## src/rtl/scan_chain_ctrl_if.sv

```systemverilog
// Handshake and scan-chain signals between the pattern source, scan_chain_ctrl and the sdff chain.
// Optional SCAN_CTRL_COMPARE_EN adds expected/mask inputs and the fail result.
interface scan_chain_ctrl_if #(
  parameter int unsigned CHAIN_LEN = 8
);
  logic                 start;
  logic [CHAIN_LEN-1:0] pattern_in;
  logic                 SO;
  logic                 SE;
  logic                 SI;
  logic                 busy;
  logic                 done;
  logic [CHAIN_LEN-1:0] response_out;
`ifdef SCAN_CTRL_COMPARE_EN
  logic [CHAIN_LEN-1:0] expected_in;
  logic [CHAIN_LEN-1:0] mask_in;
  logic                 fail;

  modport master (
    output start, pattern_in, SO, expected_in, mask_in,
    input  SE, SI, busy, done, response_out, fail
  );
  modport slave (
    input  start, pattern_in, SO, expected_in, mask_in,
    output SE, SI, busy, done, response_out, fail
  );
`else
  modport master (
    output start, pattern_in, SO,
    input  SE, SI, busy, done, response_out
  );
  modport slave (
    input  start, pattern_in, SO,
    output SE, SI, busy, done, response_out
  );
`endif
endinterface

```

## src/rtl/scan_chain_ctrl.sv

```systemverilog
// Sequences one scan test (shift-in, capture, shift-out) over a CHAIN_LEN sdff chain.
// Define SCAN_CTRL_COMPARE_EN to add masked comparison of the response against an expected word.
module scan_chain_ctrl #(
  parameter int unsigned CHAIN_LEN   = 8,
  parameter int unsigned CAPTURE_CYC = 1
) (
  input logic              CLK,
  input logic              R,
  scan_chain_ctrl_if.slave bus
);
  localparam int unsigned CntW = ($clog2(CHAIN_LEN + 1) < 1) ? 1 : $clog2(CHAIN_LEN + 1);
  localparam int unsigned CapW = ($clog2(CAPTURE_CYC + 1) < 1) ? 1 : $clog2(CAPTURE_CYC + 1);
  localparam logic [CntW-1:0] CntLast = CntW'(CHAIN_LEN);
  localparam logic [CapW-1:0] CapLast = CapW'(CAPTURE_CYC);

  typedef enum logic [2:0] {
    StIdle,
    StShiftIn,
    StCapture,
    StShiftOut,
    StDone
  } state_e;

  state_e               state_q;
  logic [CntW-1:0]      bit_cnt_q;
  logic [CapW-1:0]      cap_cnt_q;
  logic [CHAIN_LEN-1:0] shadow_q;
  logic [CHAIN_LEN-1:0] resp_sh_q;
  logic [CHAIN_LEN-1:0] resp_q;
  logic [CHAIN_LEN-1:0] resp_next;
  logic                 se_q;
  logic                 si_q;
  logic                 done_q;
`ifdef SCAN_CTRL_COMPARE_EN
  logic [CHAIN_LEN-1:0] exp_q;
  logic [CHAIN_LEN-1:0] mask_q;
  logic                 fail_q;
`endif

  // First SO sample ends up in the MSB after CHAIN_LEN shifts (tail cell first).
  assign resp_next = (resp_sh_q << 1) | CHAIN_LEN'(bus.SO);

  always_ff @(posedge CLK) begin
    if (!R) begin
      state_q   <= StIdle;
      bit_cnt_q <= '0;
      cap_cnt_q <= '0;
      shadow_q  <= '0;
      resp_sh_q <= '0;
      resp_q    <= '0;
      se_q      <= 1'b0;
      si_q      <= 1'b0;
      done_q    <= 1'b0;
`ifdef SCAN_CTRL_COMPARE_EN
      exp_q     <= '0;
      mask_q    <= '0;
      fail_q    <= 1'b0;
`endif
    end else begin
      case (state_q)
        StIdle: begin
          se_q   <= 1'b0;
          si_q   <= 1'b0;
          done_q <= 1'b0;
          if (bus.start) begin
            // MSB goes out now; the shadow keeps the remaining bits MSB-aligned.
            si_q      <= bus.pattern_in[CHAIN_LEN-1];
            shadow_q  <= bus.pattern_in << 1;
            se_q      <= 1'b1;
            bit_cnt_q <= CntW'(1);
            state_q   <= StShiftIn;
`ifdef SCAN_CTRL_COMPARE_EN
            exp_q     <= bus.expected_in;
            mask_q    <= bus.mask_in;
`endif
          end
        end
        StShiftIn: begin
          if (bit_cnt_q == CntLast) begin
            se_q      <= 1'b0;
            si_q      <= 1'b0;
            cap_cnt_q <= CapW'(1);
            state_q   <= StCapture;
          end else begin
            si_q      <= shadow_q[CHAIN_LEN-1];
            shadow_q  <= shadow_q << 1;
            bit_cnt_q <= bit_cnt_q + CntW'(1);
          end
        end
        StCapture: begin
          if (cap_cnt_q == CapLast) begin
            se_q      <= 1'b1;
            si_q      <= 1'b0;
            bit_cnt_q <= CntW'(1);
            state_q   <= StShiftOut;
          end else begin
            cap_cnt_q <= cap_cnt_q + CapW'(1);
          end
        end
        StShiftOut: begin
          resp_sh_q <= resp_next;
          if (bit_cnt_q == CntLast) begin
            se_q    <= 1'b0;
            done_q  <= 1'b1;
            resp_q  <= resp_next;
            state_q <= StDone;
`ifdef SCAN_CTRL_COMPARE_EN
            fail_q  <= |((resp_next ^ exp_q) & ~mask_q);
`endif
          end else begin
            bit_cnt_q <= bit_cnt_q + CntW'(1);
          end
        end
        StDone: begin
          done_q  <= 1'b0;
          state_q <= StIdle;
        end
        default: state_q <= StIdle;
      endcase
    end
  end

  assign bus.SE           = se_q;
  assign bus.SI           = si_q;
  assign bus.busy         = (state_q != StIdle);
  assign bus.done         = done_q;
  assign bus.response_out = resp_q;
`ifdef SCAN_CTRL_COMPARE_EN
  assign bus.fail         = fail_q;
`endif

endmodule

```

## src/flat_wrapper.sv

```systemverilog
// flat-port wrapper written by rule: the top's interface ports become plain ports
module scan_chain_ctrl_flat 
#(
  parameter int unsigned CHAIN_LEN   = 8,
  parameter int unsigned CAPTURE_CYC = 1
)
  (CLK, R, bus_start, bus_pattern_in, bus_SO, bus_SE, bus_SI, bus_busy, bus_done, bus_response_out);
  scan_chain_ctrl_if #(.CHAIN_LEN(CHAIN_LEN)) bus_i ();
  input logic CLK;
  input logic R;
  input wire logic [$bits(bus_i.start)-1:0] bus_start;
  input wire logic [$bits(bus_i.pattern_in)-1:0] bus_pattern_in;
  input wire logic [$bits(bus_i.SO)-1:0] bus_SO;
  output wire logic [$bits(bus_i.SE)-1:0] bus_SE;
  output wire logic [$bits(bus_i.SI)-1:0] bus_SI;
  output wire logic [$bits(bus_i.busy)-1:0] bus_busy;
  output wire logic [$bits(bus_i.done)-1:0] bus_done;
  output wire logic [$bits(bus_i.response_out)-1:0] bus_response_out;
  assign bus_i.start = bus_start;
  assign bus_i.pattern_in = bus_pattern_in;
  assign bus_i.SO = bus_SO;
  assign bus_SE = bus_i.SE;
  assign bus_SI = bus_i.SI;
  assign bus_busy = bus_i.busy;
  assign bus_done = bus_i.done;
  assign bus_response_out = bus_i.response_out;
  scan_chain_ctrl #(.CHAIN_LEN(CHAIN_LEN), .CAPTURE_CYC(CAPTURE_CYC)) u_core (.CLK(CLK), .R(R), .bus(bus_i));
endmodule
```

## config.mk

```make
export PLATFORM = ihp-sg13g2
export DESIGN_NAME = scan_chain_ctrl_flat
export DESIGN_NICKNAME = d
export VERILOG_FILES = /design/src/rtl/scan_chain_ctrl_if.sv /design/src/rtl/scan_chain_ctrl.sv /design/src/flat_wrapper.sv
export SDC_FILE = /design/constraint.sdc
export NUM_CORES = 1
export LEC_CHECK = 0
export ABC_AREA = 0
export BUFFER_PORTS_ARGS = -buffer_cell sg13g2_buf_4
export CAP_MARGIN = 20
export CORE_MARGIN = 24
export CORE_UTILIZATION = 62
export DETAILED_ROUTE_END_ITERATION = 12
export HOLD_SLACK_MARGIN = 0.03
export PLACE_DENSITY = 0.95
export SLEW_MARGIN = 10
export SYNTH_ARGS = -nofsm -noshare
export SYNTH_HDL_FRONTEND = slang
export SYNTH_SLANG_ARGS = --single-unit
```

## constraint.sdc

```tcl
create_clock -name CLK -period 2.5 [get_ports CLK]
set_input_delay 0 -clock CLK [delete_from_list [all_inputs] [get_ports CLK]]
set_output_delay 0 -clock CLK [all_outputs]
set_load 0.005 [all_outputs]
```

## ihp-sg13g2_excerpts/config.mk

```make
# From ihp-sg13g2/config.mk (excerpt)
# The design's config.mk overrides what is set with ?=.
export DONT_USE_CELLS += \
sg13g2_lgcp_1 \
sg13g2_sighold \
sg13g2_slgcp_1 \
sg13g2_dfrbp_2
export IO_PLACER_V ?= Metal2
export IO_PLACER_H ?= Metal3
export CORE_MARGIN ?= 17.5
export PLACE_DENSITY ?= 0.65
export MIN_ROUTING_LAYER    ?= Metal2
export MAX_ROUTING_LAYER    ?= Metal5
```

## ihp-sg13g2_excerpts/tech.lef

```lef
# From ihp-sg13g2/lef/sg13g2_tech.lef (excerpt)
LAYER Metal2
  TYPE ROUTING ;
  DIRECTION VERTICAL ;
  PITCH 0.48 ;
  WIDTH 0.20 ;
END Metal2
LAYER Metal3
  TYPE ROUTING ;
  DIRECTION HORIZONTAL ;
  PITCH 0.42 ;
  WIDTH 0.20 ;
END Metal3
LAYER Metal4
  TYPE ROUTING ;
  DIRECTION VERTICAL ;
  PITCH 0.48 ;
  WIDTH 0.20 ;
END Metal4
LAYER Metal5
  TYPE ROUTING ;
  DIRECTION HORIZONTAL ;
  PITCH 0.42 ;
  WIDTH 0.20 ;
END Metal5
# From ihp-sg13g2/lef/sg13g2_stdcell.lef (excerpt)
SITE CoreSite
  CLASS CORE ;
  SIZE 0.48 BY 3.78 ;
END CoreSite
```

## ihp-sg13g2_excerpts/setRC.tcl

```tcl
# From ihp-sg13g2/setRC.tcl (excerpt)
# Resistance in kohm and capacitance in pF, per um of wire. Final timing uses extracted values instead.
set_layer_rc -layer Metal2 -resistance 2.53519E-03 -capacitance 1.69121E-04
set_layer_rc -layer Metal3 -resistance 1.54329E-03 -capacitance 1.82832E-04
set_layer_rc -layer Metal4 -resistance 6.31424E-04 -capacitance 1.66454E-04
set_layer_rc -layer Metal5 -resistance 6.84051E-04 -capacitance 8.57431E-05
set_wire_rc -signal -resistance 2.07259E-03 -capacitance 1.73072E-04
set_wire_rc -clock -resistance 2.48603E-03 -capacitance 1.44812E-04
```

## ihp-sg13g2_excerpts/cells.lib

```liberty
/* Parts of the Liberty data used for synthesis and timing (excerpt, values as in the source). It
   holds, for a selection of cell families, the type with the most total area after synthesis of the
   first run. It also covers part of the worst setup path after synthesis of the first run. Some of
   that path's arcs have their delay table, in full. Further tables are examples, with their first
   few index points only. Everything else is left out. */
/* ihp-sg13g2/lib/sg13g2_stdcell_typ_1p20V_25C.lib */
library (sg13g2_stdcell_typ_1p20V_25C) {
  delay_model : table_lookup;
  capacitive_load_unit (1,pf);
  leakage_power_unit : "1pW";
  time_unit : "1ns";
  voltage_unit : "1V";
  nom_temperature : 25;
  nom_voltage : 1.2;
  operating_conditions (sg13g2_stdcell_typ_1p20V_25C) {
    process : 1;
    temperature : 25;
    voltage : 1.2;
  }
  lu_table_template (TIMING_DELAY_7x7ds1) {
    variable_1 : input_net_transition;
    variable_2 : total_output_net_capacitance;
  }
  power_lut_template (passive_POWER_7x1ds1) {
    variable_1 : input_transition_time;
  }
  cell (sg13g2_a21oi_1) {
    area : 9.072;
    cell_leakage_power : 114.477;
    pin (Y) {
      direction : "output";
      function : "!((A1*A2)+B1)";
      max_capacitance : 0.3;
    }
    pin (A1) {
      direction : "input";
      capacitance : 0.00301392;
    }
    pin (A2) {
      direction : "input";
      capacitance : 0.00304949;
    }
    pin (B1) {
      direction : "input";
      capacitance : 0.00287829;
    }
  }
  cell (sg13g2_a21oi_2) {
    area : 14.5152;
    pin (Y) {
      direction : "output";
      function : "!((A1*A2)+B1)";
      max_capacitance : 0.6;
      timing () {
        related_pin : "A1";
        timing_sense : negative_unate;
        timing_type : combinational;
        cell_rise (TIMING_DELAY_7x7ds1) {
          index_1 ("0.0186, 0.0966, 0.174, 0.3294, 0.6408, 1.263, 2.5074");
          index_2 ("0.001, 0.0468, 0.078, 0.1296, 0.216, 0.36, 0.6");
          values ( \
            "0.0426892, 0.17852, 0.269002, 0.418546, 0.668609, 1.08553, 1.78121", \
            "0.0672979, 0.210893, 0.301835, 0.45173, 0.702437, 1.11971, 1.81559", \
            "0.0802396, 0.238021, 0.330107, 0.480263, 0.7311, 1.14825, 1.84389", \
            "0.0951889, 0.285704, 0.384, 0.537452, 0.789222, 1.20678, 1.90207", \
            "0.110399, 0.361723, 0.476112, 0.64425, 0.905577, 1.32634, 2.02224", \
            "0.124845, 0.46811, 0.612654, 0.813549, 1.10723, 1.55231, 2.25791", \
            "0.1438, 0.608124, 0.804323, 1.06648, 1.4228, 1.93615, 2.69882" \
          );
        }
      }
    }
    pin (A1) {
      direction : "input";
      capacitance : 0.00581304;
    }
    pin (A2) {
      direction : "input";
      capacitance : 0.00608028;
    }
    pin (B1) {
      direction : "input";
      capacitance : 0.00564011;
    }
  }
  cell (sg13g2_dfrbpq_1) {
    area : 48.9888;
    cell_leakage_power : 510.516;
    pin (Q) {
      direction : "output";
      function : "IQ";
      max_capacitance : 0.3;
      timing () {
        related_pin : "CLK";
        timing_sense : non_unate;
        timing_type : rising_edge;
        cell_rise (TIMING_DELAY_7x7ds1) {
          index_1 ("0.0186, 0.0966, 0.174, 0.3294, 0.6408, 1.263, 2.5074");
          index_2 ("0.001, 0.0234, 0.039, 0.0648, 0.108, 0.18, 0.3");
          values ( \
            "0.156312, 0.221556, 0.264872, 0.336742, 0.456284, 0.655461, 0.98727", \
            "0.193883, 0.259702, 0.303134, 0.374646, 0.494267, 0.693571, 1.02603", \
            "0.219552, 0.28525, 0.328671, 0.400172, 0.519756, 0.718981, 1.05283", \
            "0.258003, 0.323679, 0.367198, 0.438686, 0.558207, 0.75734, 1.0894", \
            "0.313349, 0.378983, 0.422406, 0.494019, 0.613563, 0.812697, 1.14462", \
            "0.389671, 0.455303, 0.498808, 0.570266, 0.689911, 0.889149, 1.22102", \
            "0.492522, 0.55849, 0.601935, 0.673454, 0.793027, 0.992345, 1.32417" \
          );
        }
      }
    }
    pin (CLK) {
      direction : "input";
      capacitance : 0.00276968;
      internal_power () {
        rise_power (passive_POWER_7x1ds1) {
          index_1 ("0.0186, 0.0966, 0.174");
          values ( \
            "0.0110468, 0.0106605, 0.0106869" \
          );
        }
      }
    }
    pin (D) {
      direction : "input";
      capacitance : 0.00141962;
    }
    pin (RESET_B) {
      direction : "input";
      capacitance : 0.00508666;
    }
    ff (IQ,IQN) {
      clear : "RESET_B'";
      clocked_on : "CLK";
      next_state : "D";
    }
  }
  cell (sg13g2_mux2_1) {
    area : 18.144;
    cell_leakage_power : 246.339;
    pin (X) {
      direction : "output";
      function : "(!S*A0)+(S*A1)";
      max_capacitance : 0.3;
    }
    pin (A0) {
      direction : "input";
      capacitance : 0.00278055;
    }
    pin (A1) {
      direction : "input";
      capacitance : 0.00288461;
    }
    pin (S) {
      direction : "input";
      capacitance : 0.00505031;
    }
  }
  cell (sg13g2_nand2_2) {
    area : 10.8864;
    pin (Y) {
      direction : "output";
      function : "!(A*B)";
      max_capacitance : 0.6;
      timing () {
        related_pin : "B";
        timing_sense : negative_unate;
        timing_type : combinational;
        cell_fall (TIMING_DELAY_7x7ds1) {
          index_1 ("0.0186, 0.0966, 0.174, 0.3294, 0.6408, 1.263, 2.5074");
          index_2 ("0.001, 0.0468, 0.078, 0.1296, 0.216, 0.36, 0.6");
          values ( \
            "0.0335398, 0.133185, 0.199677, 0.309473, 0.493418, 0.799786, 1.31017", \
            "0.0573555, 0.170153, 0.237361, 0.347459, 0.53152, 0.838136, 1.34871", \
            "0.0707263, 0.201703, 0.271956, 0.383336, 0.567648, 0.874229, 1.38559", \
            "0.0874377, 0.253501, 0.332187, 0.450887, 0.638709, 0.946017, 1.45676", \
            "0.109149, 0.33448, 0.431088, 0.567201, 0.771483, 1.08904, 1.60204", \
            "0.141235, 0.454795, 0.580609, 0.752435, 0.993675, 1.34648, 1.8855", \
            "0.190172, 0.620193, 0.797667, 1.02807, 1.33693, 1.76615, 2.37824" \
          );
        }
      }
    }
    pin (A) {
      direction : "input";
      capacitance : 0.00559162;
    }
    pin (B) {
      direction : "input";
      capacitance : 0.00571313;
    }
  }
  cell (sg13g2_nand2b_1) {
    area : 9.072;
    cell_leakage_power : 128.618;
    pin (Y) {
      direction : "output";
      function : "!(!A_N*B)";
      max_capacitance : 0.3;
    }
    pin (A_N) {
      direction : "input";
      capacitance : 0.00224218;
    }
    pin (B) {
      direction : "input";
      capacitance : 0.00302537;
    }
  }
  cell (sg13g2_o21ai_1) {
    area : 9.072;
    cell_leakage_power : 126.64;
    pin (Y) {
      direction : "output";
      function : "!((A1+A2)*B1)";
      max_capacitance : 0.3;
    }
    pin (A1) {
      direction : "input";
      capacitance : 0.00337155;
    }
    pin (A2) {
      direction : "input";
      capacitance : 0.0033406;
    }
    pin (B1) {
      direction : "input";
      capacitance : 0.00320963;
    }
  }
}
```

Word level (Yosys, flattened, before mapping):

Cells that the tools add are included.

* bits in registers: 34
* logic and storage cells: 65
* bits of input ports: 12
* output and inout bits: 12

* add/sub/neg operators: 2
* reduce and logical (&&, ||, !) cells: 17
* multiplexer cells: 24
* eq/ne operators: 12
* bitwise gates (word level): 1

Operators with widths (number)
* 8-bit 2-to-1 mux: 2
* 8-bit one-hot mux with 2 select lines: 1
* 3-bit 2-to-1 mux: 4
* 4-bit 2-to-1 mux: 3
* 3-bit one-hot mux with 4 select lines: 1
* 4-bit one-hot mux with 3 select lines: 1
* 3-bit nonzero test: 3
* 1-bit 2-to-1 mux: 8
* 2-bit by 1-bit inequality test with 1-bit output, second input constant: 4
* 8-bit by 1-bit OR with 8-bit output: 1
* 2-bit AND reduction: 4
* 4-bit AND reduction: 2
* 3-bit by 2-bit == test with 1-bit output, second input constant: 2
* 2-bit inequality test, second input constant: 3
* 1-bit one-hot mux with 3 select lines: 2
* 3-bit AND reduction: 2
* 2-bit nonzero test: 3
* 4-bit by 1-bit adder with 4-bit output, second input constant: 1
* 4-bit == test, second input constant: 1
* 1-bit one-hot mux with 2 select lines: 2
* 2-bit OR reduction: 2
* 3-bit by 1-bit == test with 1-bit output, second input constant: 1
* 3-bit == test, second input constant: 1
* 3-bit logical NOT: 1
* 1-bit adder, second input constant: 1

Logic depth before layout (Yosys ltp):

Gate-level depths: netlist of the first run.

* depth in word-level cells: 4
* mapped depth: 7
* gate-level depth less buffers: 4

Least setup slack after synthesis of the first run:

Ideal clock, no wire load.

* path kind: reg-to-reg
* start point: register u_core.state_q[1]
* end point: register u_core.resp_q[3] (netlist: u_core.bus.response_out[3])
* setup slack: 1.520 ns
* required time: 2.374 ns
* period minus slack after synthesis: 0.980 ns
* path buffers: 3
* arrival: 0.854 ns
* setup time: 0.126 ns
* cell stages (with the launch flop): 8
* cells stage by stage: dfrbpq_1 > buf_8 > nand3b_1 > buf_4 > nor3_2 > buf_8 > nand2_2 > a21oi_2

* word-level cells in the longest chain between the ends: 2

RTL lines
* from (decl): line scan_chain_ctrl.sv:24 `state_e state_q;`
* from (signal assigned): line scan_chain_ctrl.sv:45 `state_q <= StIdle;`
* from (signal assigned): line scan_chain_ctrl.sv:71 `state_q <= StShiftIn;`
* from (signal assigned): line scan_chain_ctrl.sv:83 `state_q <= StCapture;`
* 3-bit by 2-bit == test with 1-bit output: line scan_chain_ctrl.sv:60 `case (state_q)`
* 2-bit AND reduction (no line)
* to (signal assigned): line scan_chain_ctrl.sv:105 `resp_q <= resp_next;`
* to (decl): line scan_chain_ctrl.sv:29 `logic [CHAIN_LEN-1:0] resp_q;`

Every way passes these cells.
A chain may end at the register's enable or synchronous reset.

Final worst setup path of the first run:

* start point: register u_core.state_q[1]
* end point: register u_core.resp_q[4] (netlist: u_core.bus.response_out[4])

Same word-level chain as after synthesis.

Use of the excerpt's cells after synthesis of the first run:

Cells by type
* dfrbpq_1: number 33, area 1616.6 µm²
* mux2_1: number 11, area 199.6 µm²
* a21oi_1: number 15, area 136.1 µm²
* a21oi_2: number 8, area 116.1 µm²
* nand2b_1: number 12, area 108.9 µm²
* o21ai_1: number 11, area 99.8 µm²
* nand2_2: number 8, area 87.1 µm²
* other types (21): number 85, area 818.2 µm²
* total: number 183, area 3182.3 µm²

Worst setup path after synthesis of the first run, arc by arc:

Ideal clock, no wire load.

* path kind: reg-to-reg
* clock arrival at the launching flip-flop: 0.0000 ns

Arc by arc
* dfrbpq_1: arc CLK -> Q, edges rise -> rise, input transition 0.0000 ns, fanout 1, load 0.0087 pF, cell delay 0.1698 ns, output arrival 0.1698 ns
* buf_8: arc A -> X, edges rise -> rise, input transition 0.0467 ns, fanout 6, load 0.0224 pF, cell delay 0.0779 ns, output arrival 0.2477 ns
* nand3b_1: arc B -> Y, edges rise -> fall, input transition 0.0260 ns, fanout 1, load 0.0036 pF, cell delay 0.0741 ns, output arrival 0.3218 ns
* buf_4: arc A -> X, edges fall -> fall, input transition 0.0599 ns, fanout 8, load 0.0404 pF, cell delay 0.1098 ns, output arrival 0.4316 ns
* nor3_2: arc C -> Y, edges fall -> rise, input transition 0.0461 ns, fanout 9, load 0.0269 pF, cell delay 0.1728 ns, output arrival 0.6045 ns
* buf_8: arc A -> X, edges rise -> rise, input transition 0.2029 ns, fanout 10, load 0.0532 pF, cell delay 0.1464 ns, output arrival 0.7509 ns
* nand2_2: arc B -> Y, edges rise -> fall, input transition 0.0470 ns, fanout 1, load 0.0059 pF, cell delay 0.0533 ns, output arrival 0.8042 ns
* a21oi_2: arc A1 -> Y, edges fall -> rise, input transition 0.0371 ns, fanout 1, load 0.0014 pF, cell delay 0.0498 ns, output arrival 0.8539 ns

* arrival: 0.8539 ns
* required time: 2.3742 ns
* setup slack: 1.5202 ns

==> impl_metrics.csv, run 1 <==
group,metric,value,unit
clocking,cts.repair.resized,0,
detailed_routing,via_per_inst,5.877,
floorplanning,die_area,14310,sq um
clocking,numCtsBuffers,9,
cells_and_area,n_fill_cell,190,
setup_path,critPathCaptureType,"flip-flop",
synthesis,synth_mux_area_share,6.272,%
timing,final_hold_viol_count,0,
synthesis,synth-compound-area-share,13.79,%
global_routing,grt_pass1_vias,1505,
floorplanning,nWellTaps,0,
timing,slew_headroom,81.58,%
clocking,path_clk_slew,0.04,ns
timing,worst_pin_slew,0.4619,ns
global_routing,grtUsagemetal4,0.3650,%
place,io_buffer_count,23,
status,status,"finished, final reports clean",
power_and_ir_drop,power.density,274.1,nW/um^2
hold_path,hold_start,"bus_pattern_in[2]",
clocking,tritoncts,"done",
floorplanning,dieWidth,119.6,um
detailed_routing,route.detailed.drc,0,
synthesis,synth_common_cells,"dfrbpq_1, a21oi_1, nand2b_1, nor2_1",
detailed_routing,postRouteAntennaNets,0,
clocking,clk_path_buf_depth,2,
setup_path,timing.rr.end,"u_core.bus.response_out[4]$_SDFFE_PN0P_",
timing,finalMaxSlewViolations,0,
timing,setup_viol,0,
cells_and_area,n_antenna_cell,0,
setup_path,critPathLaunchType,"flip-flop",
power_and_ir_drop,p_leak,82.29,nW
setup_path,crit_path_start,"u_core.state_q[1]$_SDFFE_PN0P_",
global_routing,grt_pass1_wl,9950,um
synthesis,yosysSeqAreaShare,50.80,%
timing,fmax,0.6639,GHz
detailed_routing,avgRoutedWirePerCell,24.32,um
clocking,clk_latency,0.22,ns
timing,fanout_violations,0,
setup_path,reg2reg_depth,5,
synthesis,synth-simple-area-share,23.49,%
global_routing,grt_remaining_overflow,0,
detailed_routing,wirelength,6348,um
clocking,cts_root_buf,"buf_4",
flow_run,drv_cap,0,
power_and_ir_drop,vdd_drop_max,0.002908,V
floorplanning,core_area,4866,sq um
clocking,cts_num_sinks,33,
cells_and_area,post-route-util,81.58,%
synthesis,ys_warn_count,1,
synthesis,synth-xor-area-share,0,%
synthesis,synth.avg_cell_area,17.39,sq um
synthesis,yosys_most_used_dff,"dfrbpq_1",
timing,rsz0062_at_grt,"false",
cells_and_area,syn_to_final_growth,24.74,%
synthesis,ys_ff_latch,33,
floorplanning,io-pin-count,24,
setup_path,worstPathArrival,1.61,ns
timing,fin_skew,0.007048,ns
cells_and_area,final_nets,268,
global_routing,grt_use_total,6.528,%
floorplanning,die_h,119.6,um
hold_path,min_path_type,"input port to flip-flop",
global_routing,metal3_usage,8.789,%
synthesis,yosysTopAreaCell,"dfrbpq_1",
global_routing,top_usage_layer,"Metal2",
detailed_routing,dr.pass1.iters,4,
timing,finalSetupTns,0,ns
setup_path,rrSetupSlack,0.99,ns
synthesis,yosysMostFrequentCell,"dfrbpq_1",
setup_path,r2r_start,"u_core.state_q[1]$_SDFFE_PN0P_",
place,place.gp.congestion,0.4806,
global_routing,metal2_usage,18.15,%
place,hpwl,4393,um
timing,min_period_over_period,60.25,%
cells_and_area,final_layout_size_suffix_gt1_share,19.16,%
clocking,htree_levels,3,
global_routing,grt_max_degree,9,
timing,post-route-min-period,1.506,ns
synthesis,synth_top_area_share,50.80,%
setup_path,required,2.60,ns
synthesis,netlist_instances,183,
floorplanning,std_cell_rows,18,
global_routing,antenna_found_initial,0,
timing,whs,0.08503,ns
synthesis,netlist_area,3182,sq um
detailed_routing,first_iter_violations,162,
setup_path,crit_fanout,8,
detailed_routing,vias,1534,
synthesis,synth_comb_area_leader,"simple AND/OR/NAND/NOR gates",
setup_path,crit_type,"flip-flop to flip-flop",
setup_path,crit_end,"u_core.bus.response_out[4]$_SDFFE_PN0P_",
floorplanning,start_util,65.40,%
synthesis,ys_top_cells_by_area,"dfrbpq_1, mux2_1, a21oi_1, a21oi_2, nand2b_1",
synthesis,synthDistinctLibCells,28,
-- cell type report --
type	instances	area, sq um	share of cell area, %
Sequential cell	33	1617	40.72
Multi-Input combinational cell	131	1386	34.92
Timing Repair Buffer	42	526.2	13.25
Tie cell	33	239.5	6.033
Clock buffer	9	130.6	3.291
Clock inverter	7	38.10	0.9598
Inverter	6	32.66	0.8227
-- state kept, by name, summed over array words and instances, names as in the netlist --
| register | cells |
|---|---|
| u_core.bus.SE | 1 |
| u_core.bus.SI | 1 |
| u_core.bit_cnt_q | 4 |
| u_core.bus.done | 1 |
| u_core.resp_sh_q | 7 |
| u_core.bus.response_out | 8 |
| u_core.state_q | 3 |
| u_core.shadow_q | 7 |
| u_core.cap_cnt_q | 1 |
-- cells by family (layout without fill, tap and decap cells) --
logic type | Yosys count | in the layout
other cells | 1 | 33
mux | 11 | 11
simple gates | 79 | 79
flops | 33 | 33
buf+inv | 18 | 64
compound gates | 41 | 41
-- metal layers --
metal   wire, um  part of all wire (%)  vias up
Metal5         0                     0        -
Metal4       400                   6.3        0
Metal3      2369                    37       61
Metal2      3579                    56      694
Metal1         -                     -      779
-- worst min-delay path by stage --
stage | slack, ns | cells past startpoint | end
6_report | 0.09 | 4 | u_core.shadow_q[3]$_SDFFE_PN0P_
5_1_grt | 0.07 | 4 | u_core.shadow_q[3]$_SDFFE_PN0P_
4_1_cts | 0.08 | 4 | u_core.shadow_q[3]$_SDFFE_PN0P_
3_5_place_dp | 0.17 | 2 | u_core.resp_sh_q[1]$_SDFFE_PN0P_
3_3_place_gp | 0.17 | 2 | u_core.resp_sh_q[1]$_SDFFE_PN0P_
2_1_floorplan | 0.1 | 2 | u_core.bus.response_out[0]$_SDFFE_PN0P_
-- layout by cell type (no fill, tap or decap), drive strengths merged, types with 11 or more instances in the layout --
cell type,instances
buf,45
dfrbpq,33
tiehi,33
a21oi,23
nand2,14
inv,13
nor2,12
nand2b,12
o21ai,11
mux2,11
-- what timing repair did --
action,CTS,global route
hold buffers,6,0
hold endpoints to repair,7,0
setup buffers,0,0
-- through the flow --
step                instances  instance area (sq um)  power (mW)  setup WS (ns)
floorplan                 215                   3415      0.7816          1.520
global placement          239                   3703      0.8036          1.134
detailed placement        239                   3703      0.8055         0.9836
CTS                       261                   3970       1.089         0.9760
global route              261                   3970       1.123         0.8351
finish                    261                   3970       1.088         0.9938
-- critical path: stages (launching register included) --
cell,delay [ns]
dfrbpq_1,0.27
nand3b_1,0.44
nor3_2,0.26
buf_1,0.23
nand2b_1,0.13
a21oi_2,0.07
-- where the power goes --
group	internal, mW	total [mW]	switching (mW)
clock network	0.140	0.282	0.141
registers	0.728	0.736	0.00728
logic	0.0340	0.0707	0.0366
Power figures use the tool's default switching activity.
==> run 2, diff against run 1 <==
Settings changed: ABC_AREA 0 to 1, CORE_UTILIZATION 62 to 51, PLACE_DENSITY 0.95 to 0.85.
Clock period 2.5 ns to 1.2 ns, I/O delays scaled along.
==> run 2 against run 1 <==
Net effect: via count shrank 7.2%; clock skew grew 0.0019 ns; critical endpoint is now u_core.resp_sh_q[3]$_SDFFE_PN0P_; first-iteration DRC count decreased by 60%; global-route usage fell by 1.9 points; sequential power up 140%; wire length down 23%; core utilization fell by 13 points; synthesized cell count rose by 7.1%; die area rose by 8.2%; cell count grew 5.4%.
==> impl_metrics.csv, run 2 <==
group,metric,value,unit
status,status,"finished, final reports clean",
place,io_buffer_count,23,
detailed_routing,via_per_inst,5.178,
timing,fin_skew,0.008946,ns
power_and_ir_drop,p_leak,128.1,nW
clocking,tritoncts,"done",
clocking,path_clk_slew,0.05,ns
place,hpwl,3828,um
cells_and_area,syn_to_final_growth,26.49,%
detailed_routing,postRouteAntennaNets,0,
clocking,cts_setup_buffers,0,
detailed_routing,vias,1424,
clocking,clk_path_buf_depth,2,
clocking,htree_levels,3,
timing,setup_viol,0,
clocking,numCtsBuffers,9,
floorplanning,die_h,124.4,um
setup_path,required,1.29,ns
detailed_routing,wl_metal2,2618,um
timing,rsz0062_at_grt,"false",
synthesis,yosys_most_used_dff,"dfrbpq_1",
timing,fanout_violations,0,
setup_path,critPathCaptureType,"flip-flop",
synthesis,ys_top_cells_by_area,"dfrbpq_1, o21ai_1, nand2_1, a21oi_1, nor2_1",
cells_and_area,n_antenna_cell,0,
global_routing,grt_max_degree,9,
global_routing,grt_remaining_overflow,0,
synthesis,synth.avg_cell_area,15.20,sq um
global_routing,grt_pass1_vias,1382,
cells_and_area,post-route-util,68.75,%
hold_path,min_path_type,"input port to flip-flop",
detailed_routing,route.detailed.drc,0,
synthesis,synth_common_cells,"dfrbpq_1, nand2_1, o21ai_1, inv_1",
timing,finalSetupTns,0,ns
synthesis,yosysSeqAreaShare,54.26,%
floorplanning,core_area,5481,sq um
global_routing,grt_pass1_wl,7992,um
synthesis,ys_ff_latch,33,
synthesis,netlist_instances,196,
cells_and_area,final_cell_mix,"dfrbpq_1, tiehi, inv_1, buf_4, nand2_1",
flow_run,drv_cap,0,
power_and_ir_drop,power.density,757.9,nW/um^2
global_routing,antenna_found_initial,0,
detailed_routing,dr_wl_metal3,2142,um
detailed_routing,avgRoutedWirePerCell,17.88,um
synthesis,netlist_area,2979,sq um
floorplanning,nWellTaps,0,
timing,finalMaxSlewViolations,0,
synthesis,yosysTopAreaCell,"dfrbpq_1",
cells_and_area,finalInstanceArea,3769,sq um
timing,fmax,0.9101,GHz
floorplanning,io-pin-count,24,
setup_path,crit_fanout,8,
timing,min_period_over_period,91.57,%
synthesis,synthDistinctLibCells,19,
cells_and_area,largest_register_ffs,8,
floorplanning,die_area,15480,sq um
cells_and_area,final_nets,282,
synthesis,synth_top_area_share,54.26,%
place,place.gp.congestion,0.4951,
cells_and_area,n_fill_cell,268,
detailed_routing,wl_metal4,157,um
clocking,cts_num_sinks,33,
detailed_routing,first_iter_violations,65,
global_routing,grt_use_total,4.632,%
timing,slew_headroom,91.69,%
detailed_routing,wirelength,4917,um
timing,worst_pin_slew,0.2084,ns
synthesis,ys_warn_count,1,
floorplanning,start_util,54.35,%
timing,final_hold_viol_count,0,
cells_and_area,final_layout_size_suffix_gt1_share,16.00,%
clocking,cts_root_buf,"buf_4",
synthesis,yosysMostFrequentCell,"dfrbpq_1",
detailed_routing,dr.pass1.iters,4,
floorplanning,dieWidth,124.4,um
timing,post-route-min-period,1.099,ns
setup_path,worstPathArrival,1.19,ns
power_and_ir_drop,vdd_drop_max,0.008228,V
clocking,clk_latency,0.22,ns
place,dpl_cell_area,3529,sq um
setup_path,crit_type,"flip-flop to flip-flop",
floorplanning,std_cell_rows,19,
setup_path,critPathLaunchType,"flip-flop",
## run 2: changes by cell type after synthesis, moves of 5 or more
cell,before,now
and3_1,0,6
nand2_1,6,32
nand2b_1,12,3
o21ai_1,11,26
and4_1,6,0
inv_1,6,25
and2_1,10,0
mux2_1,11,0
a21oi_1,15,20
nor2_1,12,20
nand2_2,8,3
a21oi_2,8,0
nand3_1,10,4
## run 2: through the flow
stage               std cells  hold slack, ns  setup slack [ns]  power, mW
floorplan                 228          0.1139            0.2341      2.165
global placement          255          0.1922            0.1478      2.266
detailed placement        255          0.1925            0.1234      2.279
CTS                       274         0.03145            0.1043      2.863
global route              275         0.03054          0.007289      3.004
finish                    275         0.03938            0.1012      2.856
## run 2: layout make-up
cell class                 count  area, sq um  share of cell area, %
sequential                    33         1617                  42.90
inverter                      27        150.6                  3.996
multi-input combinational    128         1110                  29.47
clock buffer                   9        130.6                  3.467
timing repair buffer          38        482.6                  12.81
tie                           33        239.5                  6.355
clock inverter                 7        38.10                  1.011
## run 2: worst paths after layout
path                                          from                          endpoint  slack (ns)  depth (start not counted)
hold reg to reg   u_core.bit_cnt_q[3]$_SDFFE_PN0P_  u_core.bit_cnt_q[3]$_SDFFE_PN0P_        0.29                          2
setup / recovery    u_core.state_q[0]$_SDFFE_PN0P_  u_core.resp_sh_q[3]$_SDFFE_PN0P_        0.10                          7
setup reg to reg    u_core.state_q[0]$_SDFFE_PN0P_  u_core.resp_sh_q[3]$_SDFFE_PN0P_        0.10                          7
hold / removal                   bus_pattern_in[4]   u_core.shadow_q[5]$_SDFFE_PN0P_        0.04                          4
## run 2: per-layer routing
metal	GRT usage [%]	part of all wire [%]
Metal5	0	0
Metal2	11.83	53
Metal3	7.224	44
Metal4	0	3.2
## run 2: what timing repair did
item / 4_1_cts / 5_1_grt
hold buffers: 3 / 1
resized for setup: 0 / 2
hold endpoints to repair: 9 / 1
endpoints found under the setup margin: 0 / 1
## run 2: cells by family (layout without fill, tap and decap cells)
kind of cell	after synthesis	count (layout)	share of synthesized area [%]
flip-flops	33	33	54.26
buffers and inverters	34	81	8.343
AO/OA/AOI/OAI	46	46	14.01
other	1	33	0.2436
AND/OR/NAND/NOR	82	82	23.14
## run 2: where the power goes
| group | internal [mW] | total (mW) | switching, mW |
|---|---|---|---|
| clock network | 0.292 | 0.579 | 0.286 |
| logic | 0.222 | 0.514 | 0.292 |
| registers | 1.69 | 1.76 | 0.0686 |
## run 2: critical path, stage by stage (launching register included)
cell      delay [ns]
dfrbpq_1        0.22
inv_1           0.07
nor2_1          0.11
nand2_2         0.11
buf_1           0.12
buf_1           0.15
o21ai_1         0.13
a21oi_1         0.06
